===== src/rtl/ctrl_pkg.sv =====
// Shared state codes and control-word constants for the sequencing FSM,
// so the datapath and monitors decode them identically.
package ctrl_pkg;

    typedef enum logic [2:0] {
        IDLE  = 3'b000,
        LOAD  = 3'b001,
        EXA   = 3'b010,
        EXB1  = 3'b011,
        EXB2  = 3'b100,
        STORE = 3'b101,
        DONE  = 3'b110
    } state_t;

    localparam logic [4:0] CS_IDLE  = 5'b00000;
    localparam logic [4:0] CS_LOAD  = 5'b00001;
    localparam logic [4:0] CS_EXA   = 5'b00010;
    localparam logic [4:0] CS_EXB1  = 5'b00100;
    localparam logic [4:0] CS_EXB2  = 5'b00110;
    localparam logic [4:0] CS_STORE = 5'b01000;
    localparam logic [4:0] CS_DONE  = 5'b10000;

endpackage


===== src/rtl/control_unit.sv =====
// Moore sequencing FSM: latches the op mode on start, walks the fixed
// sequence for that mode and decodes a 5-bit control word from the state.
module control_unit
    import ctrl_pkg::*;
(
    input  logic       clock,
    input  logic       reset,
    input  logic       start,
    input  logic       mode,
    output logic [4:0] cs,
    output logic [2:0] state
);

    state_t state_q;
    state_t state_d;
    logic   mode_q;
    logic   mode_d;

    always_ff @(posedge clock) begin
        if (reset) begin
            state_q <= IDLE;
            mode_q  <= 1'b0;
        end else begin
            state_q <= state_d;
            mode_q  <= mode_d;
        end
    end

    // start/mode are only looked at in IDLE and DONE; elsewhere the sequence runs on.
    always_comb begin
        state_d = IDLE;
        mode_d  = mode_q;
        case (state_q)
            IDLE, DONE: begin
                if (start) begin
                    state_d = LOAD;
                    mode_d  = mode;
                end else begin
                    state_d = IDLE;
                end
            end
            LOAD:    state_d = mode_q ? EXB1 : EXA;
            EXA:     state_d = STORE;
            EXB1:    state_d = EXB2;
            EXB2:    state_d = STORE;
            STORE:   state_d = DONE;
            default: state_d = IDLE;
        endcase
    end

    always_comb begin
        cs = CS_IDLE;
        case (state_q)
            LOAD:    cs = CS_LOAD;
            EXA:     cs = CS_EXA;
            EXB1:    cs = CS_EXB1;
            EXB2:    cs = CS_EXB2;
            STORE:   cs = CS_STORE;
            DONE:    cs = CS_DONE;
            default: cs = CS_IDLE;
        endcase
    end

    assign state = state_q;

endmodule


===== config.mk =====
export PLATFORM = asap7
export DESIGN_NAME = control_unit
export DESIGN_NICKNAME = d
export VERILOG_FILES = /design/src/rtl/ctrl_pkg.sv /design/src/rtl/control_unit.sv
export SDC_FILE = /design/constraint.sdc
export NUM_CORES = 1
export LEC_CHECK = 0
export BUFFER_PORTS_ARGS = -buffer_cell BUFx4_ASAP7_75t_R
export CAP_MARGIN = 20
export CORE_AREA = 1 1 5.1 5.3
export CORNER = BC
export CTS_BUF_LIST = BUFx8_ASAP7_75t_R BUFx16f_ASAP7_75t_R
export DETAILED_ROUTE_END_ITERATION = 12
export DIE_AREA = 0 0 6.1 6.3
export PLACE_DENSITY = 0.53
export SYNTH_ARGS = -nofsm -noshare
export SYNTH_HDL_FRONTEND = slang
export SYNTH_SLANG_ARGS = --single-unit

===== constraint.sdc =====
# times in ps, capacitances in fF
create_clock -name clock -period 140 [get_ports clock]
set_clock_uncertainty 10 [all_clocks]
set_input_delay 14 -clock clock [delete_from_list [all_inputs] [get_ports clock]]
set_output_delay 14 -clock clock [all_outputs]
set_load 3 [all_outputs]

==> impl_metrics.env, run 1 <==
export IMPL_first_pass_iters=1
export IMPL_port_buffers=11
export IMPL_root_buffer="BUFx8"
export IMPL_drt_iter0_markers=0
export IMPL_synth_area_per_cell_sq_um=0.1172
export IMPL_dp_cells=77
export IMPL_cts_buffer_depth=2
export IMPL_wl_per_cell_microns=0.8941
export IMPL_rr_endpoint="state[0]"
export IMPL_diodes=0
export IMPL_grt_setup_unrepaired="yes"
export IMPL_die_y_microns=6.300
export IMPL_boundaryPins=12
export IMPL_pre_cts_slack_ps=-1.088
export IMPL_hold_violations=0
export IMPL_cts_sinks=4
export IMPL_reg2reg_depth=5
export IMPL_routabilityCongestion=0.4697
export IMPL_start_kind="flop"
export IMPL_whs_ps=10.06
export IMPL_setup_viol=9
export IMPL_stdcell_count=85
export IMPL_synth_seq_cells=4
export IMPL_worst_path_stages=4
export IMPL_final_common_cell="BUFx3"
export IMPL_syn_inst=27
export IMPL_initial_core_util=0.1929
export IMPL_cp_slowest_cell="DFFHQNx2"
export IMPL_power_density_nw_per_um2=34100
export IMPL_cts_made_buffers=3
export IMPL_cp_required_ps=116
export IMPL_slew_headroom=0.9050
export IMPL_grt_pass1_vias=328
export IMPL_ys_top_cells_by_area="DFFHQNx1, AND3x1, NOR2x1, INVx1, AOI211x1"
export IMPL_yosys_warnings=1
export IMPL_worst_path_largest_cell_delay_ps=49
export IMPL_mostFrequentLayoutCells="BUFx3, AND3x1, BUFx6f, BUFx4f"
export IMPL_design_area_sq_um=7.261
export IMPL_path_max_fanout=5
export IMPL_crit_family="flip-flops"
export IMPL_worstMarginPinSlew_ps=30.41
export IMPL_critPathLaunch="state[1]"
export IMPL_fill_cells=105
export IMPL_syn_cell_area_sq_um=3.164
export IMPL_layout_nets=61
export IMPL_grt_max_degree=6
export IMPL_clk_pin_slew_ps=6
export IMPL_track_usage=0.02865
export IMPL_postLayoutCoreUtil=0.4427
export IMPL_min_period_over_period=1.184
export IMPL_fp_dieW_microns=6.100
export IMPL_fmax_mhz=6035
export IMPL_seqCellArea_sq_um=1.196
export IMPL_fin_ws_ps=-25.70
export IMPL_violations="negative setup slack"
export IMPL_core_sq_um=16.40
export IMPL_yosysTopAreaCell="DFFHQNx1"
export IMPL_status="finished with violations"
export IMPL_clock_latency_ps=30
export IMPL_hp_class="in -> reg"
export IMPL_overflow=0
export IMPL_drc=0
export IMPL_ir_drop_mv=5.432
export IMPL_yosysTopAreaCellShare=0.3687
export IMPL_critPathCaptureType="output port"
export IMPL_critical_path_buf_inv_count=3
export IMPL_drive_gt1_frac=0.6545
export IMPL_syn_num_nets=31
export IMPL_dieArea_sq_um=38.43
export IMPL_endpoint="cs[0]"
export IMPL_ff2ff_setup_slack_ps=-2
export IMPL_drv_cap=0
export IMPL_htreeDepth=1
export IMPL_via_per_inst=3.965
export IMPL_ant_nets=0
export IMPL_worstPathCellList="BUFx3 -> BUFx6f -> AND3x1 -> BUFx4f"
export IMPL_drt_wl_total_microns=76
export IMPL_critPathArrivalTime_ps=142
export IMPL_fin_crit_ps=165.7
export IMPL_num_vias=337
export IMPL_grt_first_pass_wirelength_microns=129
export IMPL_multiInputGateArea_sq_um=1.720
export IMPL_maxSlewViolCount=0
export IMPL_ys_seq_area_frac=0.3687
export IMPL_crit_reg2reg_launch="state[1]"
export IMPL_dpl_cell_area_sq_um=5.978
export IMPL_hpwl_microns=59.70
export IMPL_num_rows=15
export IMPL_areaGrowthSynthToFinish_pct=129.5
export IMPL_ys_types=12
export IMPL_crit_type="reg -> out"
export IMPL_cts_tree="built"
export IMPL_leakagePower_nw=5.336
## final cells by class
type | instances | area share
clock buffer | 3 | 0.07229
sequential | 4 | 0.1647
multi-input combinational | 17 | 0.2369
inverter | 6 | 0.04217
tap | 30 | 0.1205
timing repair buffer | 25 | 0.3635
## routing by layer
metal  vias up  track usage  routed length [microns]
M1         145            -                        -
M2         167      0.04597                       29
M3          15      0.04801                       33
M4          10      0.02752                       11
M5           0      0.02285                        3
M6           0            0                        0
M7           -            0                        0
## cell usage after synthesis
library cell  instances
OA211x2               1
AOI211x1              1
NAND2x1               1
OR2x2                 1
AND4x2                1
INVx1                 5
INVx2                 1
NOR2x1                3
AO21x1                1
DFFHQNx1              4
AND3x1                7
XNOR2x1               1
## cells by family (layout without fill, tap and decap cells)
logic type,count (synthesis),count (layout),share of synthesized area
AND/OR/NAND/NOR,13,13,0.3687
XOR/XNOR,1,1,0.05530
buffers and inverters,6,34,0.08756
flip-flops,4,4,0.3687
AO/OA/AOI/OAI,3,3,0.1198
## where the power goes
group | leakage (nW) | internal, mW | switching, mW
sequential | 0.734 | 0.0507 | 0.00518
combinational | 4.14 | 0.0446 | 0.0303
clock | 0.457 | 0.0962 | 0.0205
## timing repair
item | CTS | global route
setup buffers | 3 | 1
hold buffers | 2 | 0
setup endpoints to repair | 8 | 10
pin swaps | 1 | 3
endpoints found under the hold margin | 2 | 0
resized for setup | 13 | 2
## sequential cells by signal, summed over array words and instances, names as in the netlist
| register | count |
|---|---|
| mode_q | 1 |
| state | 3 |
## worst min-delay path by stage
stage               start       end  slack (ps)  cells past startpoint
floorplan           reset  state[0]         0.4                      1
finish              reset  state[1]          10                      4
CTS                 reset  state[1]          10                      4
global route        reset  state[0]          10                      4
detailed placement  reset  state[0]          20                      2
global placement    reset  state[0]          19                      2
## worst register-to-register path: cells and delay by family (launching register included)
kind / cells / stage delay [ps]
buffers and inverters: 2 / 30
AO/OA/AOI/OAI: 1 / 10
flip-flops: 1 / 49
AND/OR/NAND/NOR: 2 / 33
## stage by stage
| step | TNS, ps | power [mW] |
|---|---|---|
| final | -133.3 | 0.2476 |
| after global routing | -161.5 | 0.2551 |
| after floorplan | -3.066 | 0.08655 |
| after CTS | -132.8 | 0.2469 |
| after detailed placement | -2.550 | 0.1192 |
| after global placement | -2.689 | 0.1193 |
Note: power is estimated with default switching activity, not from simulation.
==> inputs of run 2 (changes only) <==
Settings changed: PLACE_DENSITY 0.53 to 0.51.
Clock period 140 ps to 200 ps, I/O delays scaled along.
==> run 2 against run 1 <==
  * Non-clock buffer count decreased by 13
  * Worst hold slack got worse by 5.5 ps
  * Sequential cell count unchanged
  * Clock power decreased by 31%
  * The run now ends clean
  * Routed wire length decreased by 11%
  * Via count decreased by 15%
  * Sequential power decreased by 30%
  * Critical path depth unchanged
  * Global-route usage decreased by 0.40 points
  * Sequential share of layout area increased by 3.8 points
  * First-iteration DRC count unchanged
==> impl_metrics.env, run 2 (same netlist as run 1, synthesis figures left out) <==
export IMPL_slew_headroom=0.8617
export IMPL_hp_class="in -> reg"
export IMPL_die_y_microns=6.300
export IMPL_root_buffer="BUFx8"
export IMPL_fmax_mhz=5248
export IMPL_layout_nets=48
export IMPL_cts_sinks=4
export IMPL_initial_core_util=0.1929
export IMPL_fin_crit_ps=190.5
export IMPL_clk_pin_slew_ps=6
export IMPL_worstMarginPinSlew_ps=44.26
export IMPL_drt_iter0_markers=0
export IMPL_min_period_over_period=0.9527
export IMPL_crit_reg2reg_launch="state[1]"
export IMPL_fp_dieW_microns=6.100
export IMPL_design_area_sq_um=5.759
export IMPL_hold_violations=0
export IMPL_pre_cts_slack_ps=42.31
export IMPL_clock_latency_ps=30
export IMPL_boundaryPins=12
export IMPL_dr_wl_m3_microns=27
export IMPL_start_kind="flop"
export IMPL_overflow=0
export IMPL_final_common_cell="BUFx4"
export IMPL_mostFrequentLayoutCells="BUFx4, AND3x1, INVx1"
export IMPL_power_density_nw_per_um2=26810
export IMPL_leakagePower_nw=3.339
export IMPL_drt_wl_total_microns=68
export IMPL_critPathArrivalTime_ps=161
export IMPL_hold_path_end="state[0]"
export IMPL_cts_buffer_depth=2
export IMPL_cts_made_buffers=3
export IMPL_dieArea_sq_um=38.43
export IMPL_highest_layer="M5"
export IMPL_status="finished clean"
export IMPL_grt_pass1_vias=269
export IMPL_first_pass_iters=1
export IMPL_num_vias=286
export IMPL_htreeDepth=1
export IMPL_ant_nets=0
export IMPL_holdCritStartpoint="reset"
export IMPL_cp_required_ps=170
export IMPL_diodes=0
export IMPL_fin_ws_ps=9.463
export IMPL_areaGrowthSynthToFinish_pct=82.02
export IMPL_hpwl_microns=53.70
export IMPL_reg2reg_depth=4
export IMPL_drive_gt1_frac=0.4524
export IMPL_whs_ps=4.588
export IMPL_port_buffers=11
export IMPL_crit_type="reg -> out"
export IMPL_core_sq_um=16.40
export IMPL_m2_length_microns=28
export IMPL_drc=0
export IMPL_path_max_fanout=6
export IMPL_rr_endpoint="mode_q"
export IMPL_p_total_mw=0.1544
export IMPL_grt_first_pass_wirelength_microns=110
export IMPL_maxSlewViolCount=0
export IMPL_track_usage=0.02463
export IMPL_setup_viol=0
export IMPL_largest_register_ffs=3
export IMPL_dpl_cell_area_sq_um=5.161
export IMPL_m4_length_microns=8
export IMPL_grt_setup_unrepaired="no"
export IMPL_fin_tns_setup_ps=0
export IMPL_via_per_inst=3.972
export IMPL_drv_cap=0
export IMPL_ir_drop_mv=3.744
export IMPL_routabilityCongestion=0.4573
export IMPL_whs_path_depth=3
export IMPL_grt_max_degree=8
export IMPL_ff2ff_setup_slack_ps=49
export IMPL_cts_tree="built"
export IMPL_wl_per_cell_microns=0.9444
export IMPL_num_rows=15
export IMPL_critPathCaptureType="output port"
run 2: area by class of cell:
class                           instances  area [sq um]
Fill cell                              92         10.64
Multi-Input combinational cell         17         1.720
Timing Repair Buffer                   12         1.196
Sequential cell                         4         1.166
Tap cell                               30        0.8748
Clock buffer                            3        0.5249
Inverter                                6        0.2770
run 2: what timing repair did:
item / in CTS / in global routing
setup buffers: 0 / 0
endpoints found under the hold margin: 2 / 0
resized for setup: 0 / 0
hold buffers: 1 / 0
endpoints found under the setup margin: 0 / 0
run 2: per-layer routing:
layer	global-route usage	vias to the layer above
M3	0.03987	20
M4	0.02294	7
M7	0	-
M5	0.01850	0
M2	0.04308	141
M6	0	0
M1	-	118
run 2: through the flow:
stage / std cells / util
3_5_place_dp: 68 / 0.3147
3_3_place_gp: 68 / 0.3147
2_1_floorplan: 27 / -
6_report: 72 / 0.3511
5_1_grt: 72 / 0.3511
4_1_cts: 72 / 0.3511
run 2: worst max-delay path: stages, from the launching register on:
cell      delay [ps]
DFFHQNx1          50
INVx1             20
AND3x1            23
OR2x2             16
BUFx4             18
run 2: where the power goes:
| group | internal (mW) | total (mW) | leakage, nW | switching, mW |
|---|---|---|---|---|
| sequential | 0.0351 | 0.0394 | 0.648 | 0.00431 |
| clock | 0.0673 | 0.0813 | 0.457 | 0.0139 |
| combinational | 0.0177 | 0.0337 | 2.23 | 0.0160 |
| total | 0.120 | 0.154 | 3.34 | 0.0343 |
run 2: worst max path at each step:
stage	from	to	slack, ps	depth (start not counted)
after global routing	state[2]	cs[2]	5	4
after global placement	state[2]	cs[2]	42	4
final	state[2]	cs[2]	9	4
after floorplan	state[1]	mode_q	51	4
after detailed placement	state[2]	cs[2]	42	4
after CTS	state[2]	cs[2]	10	4
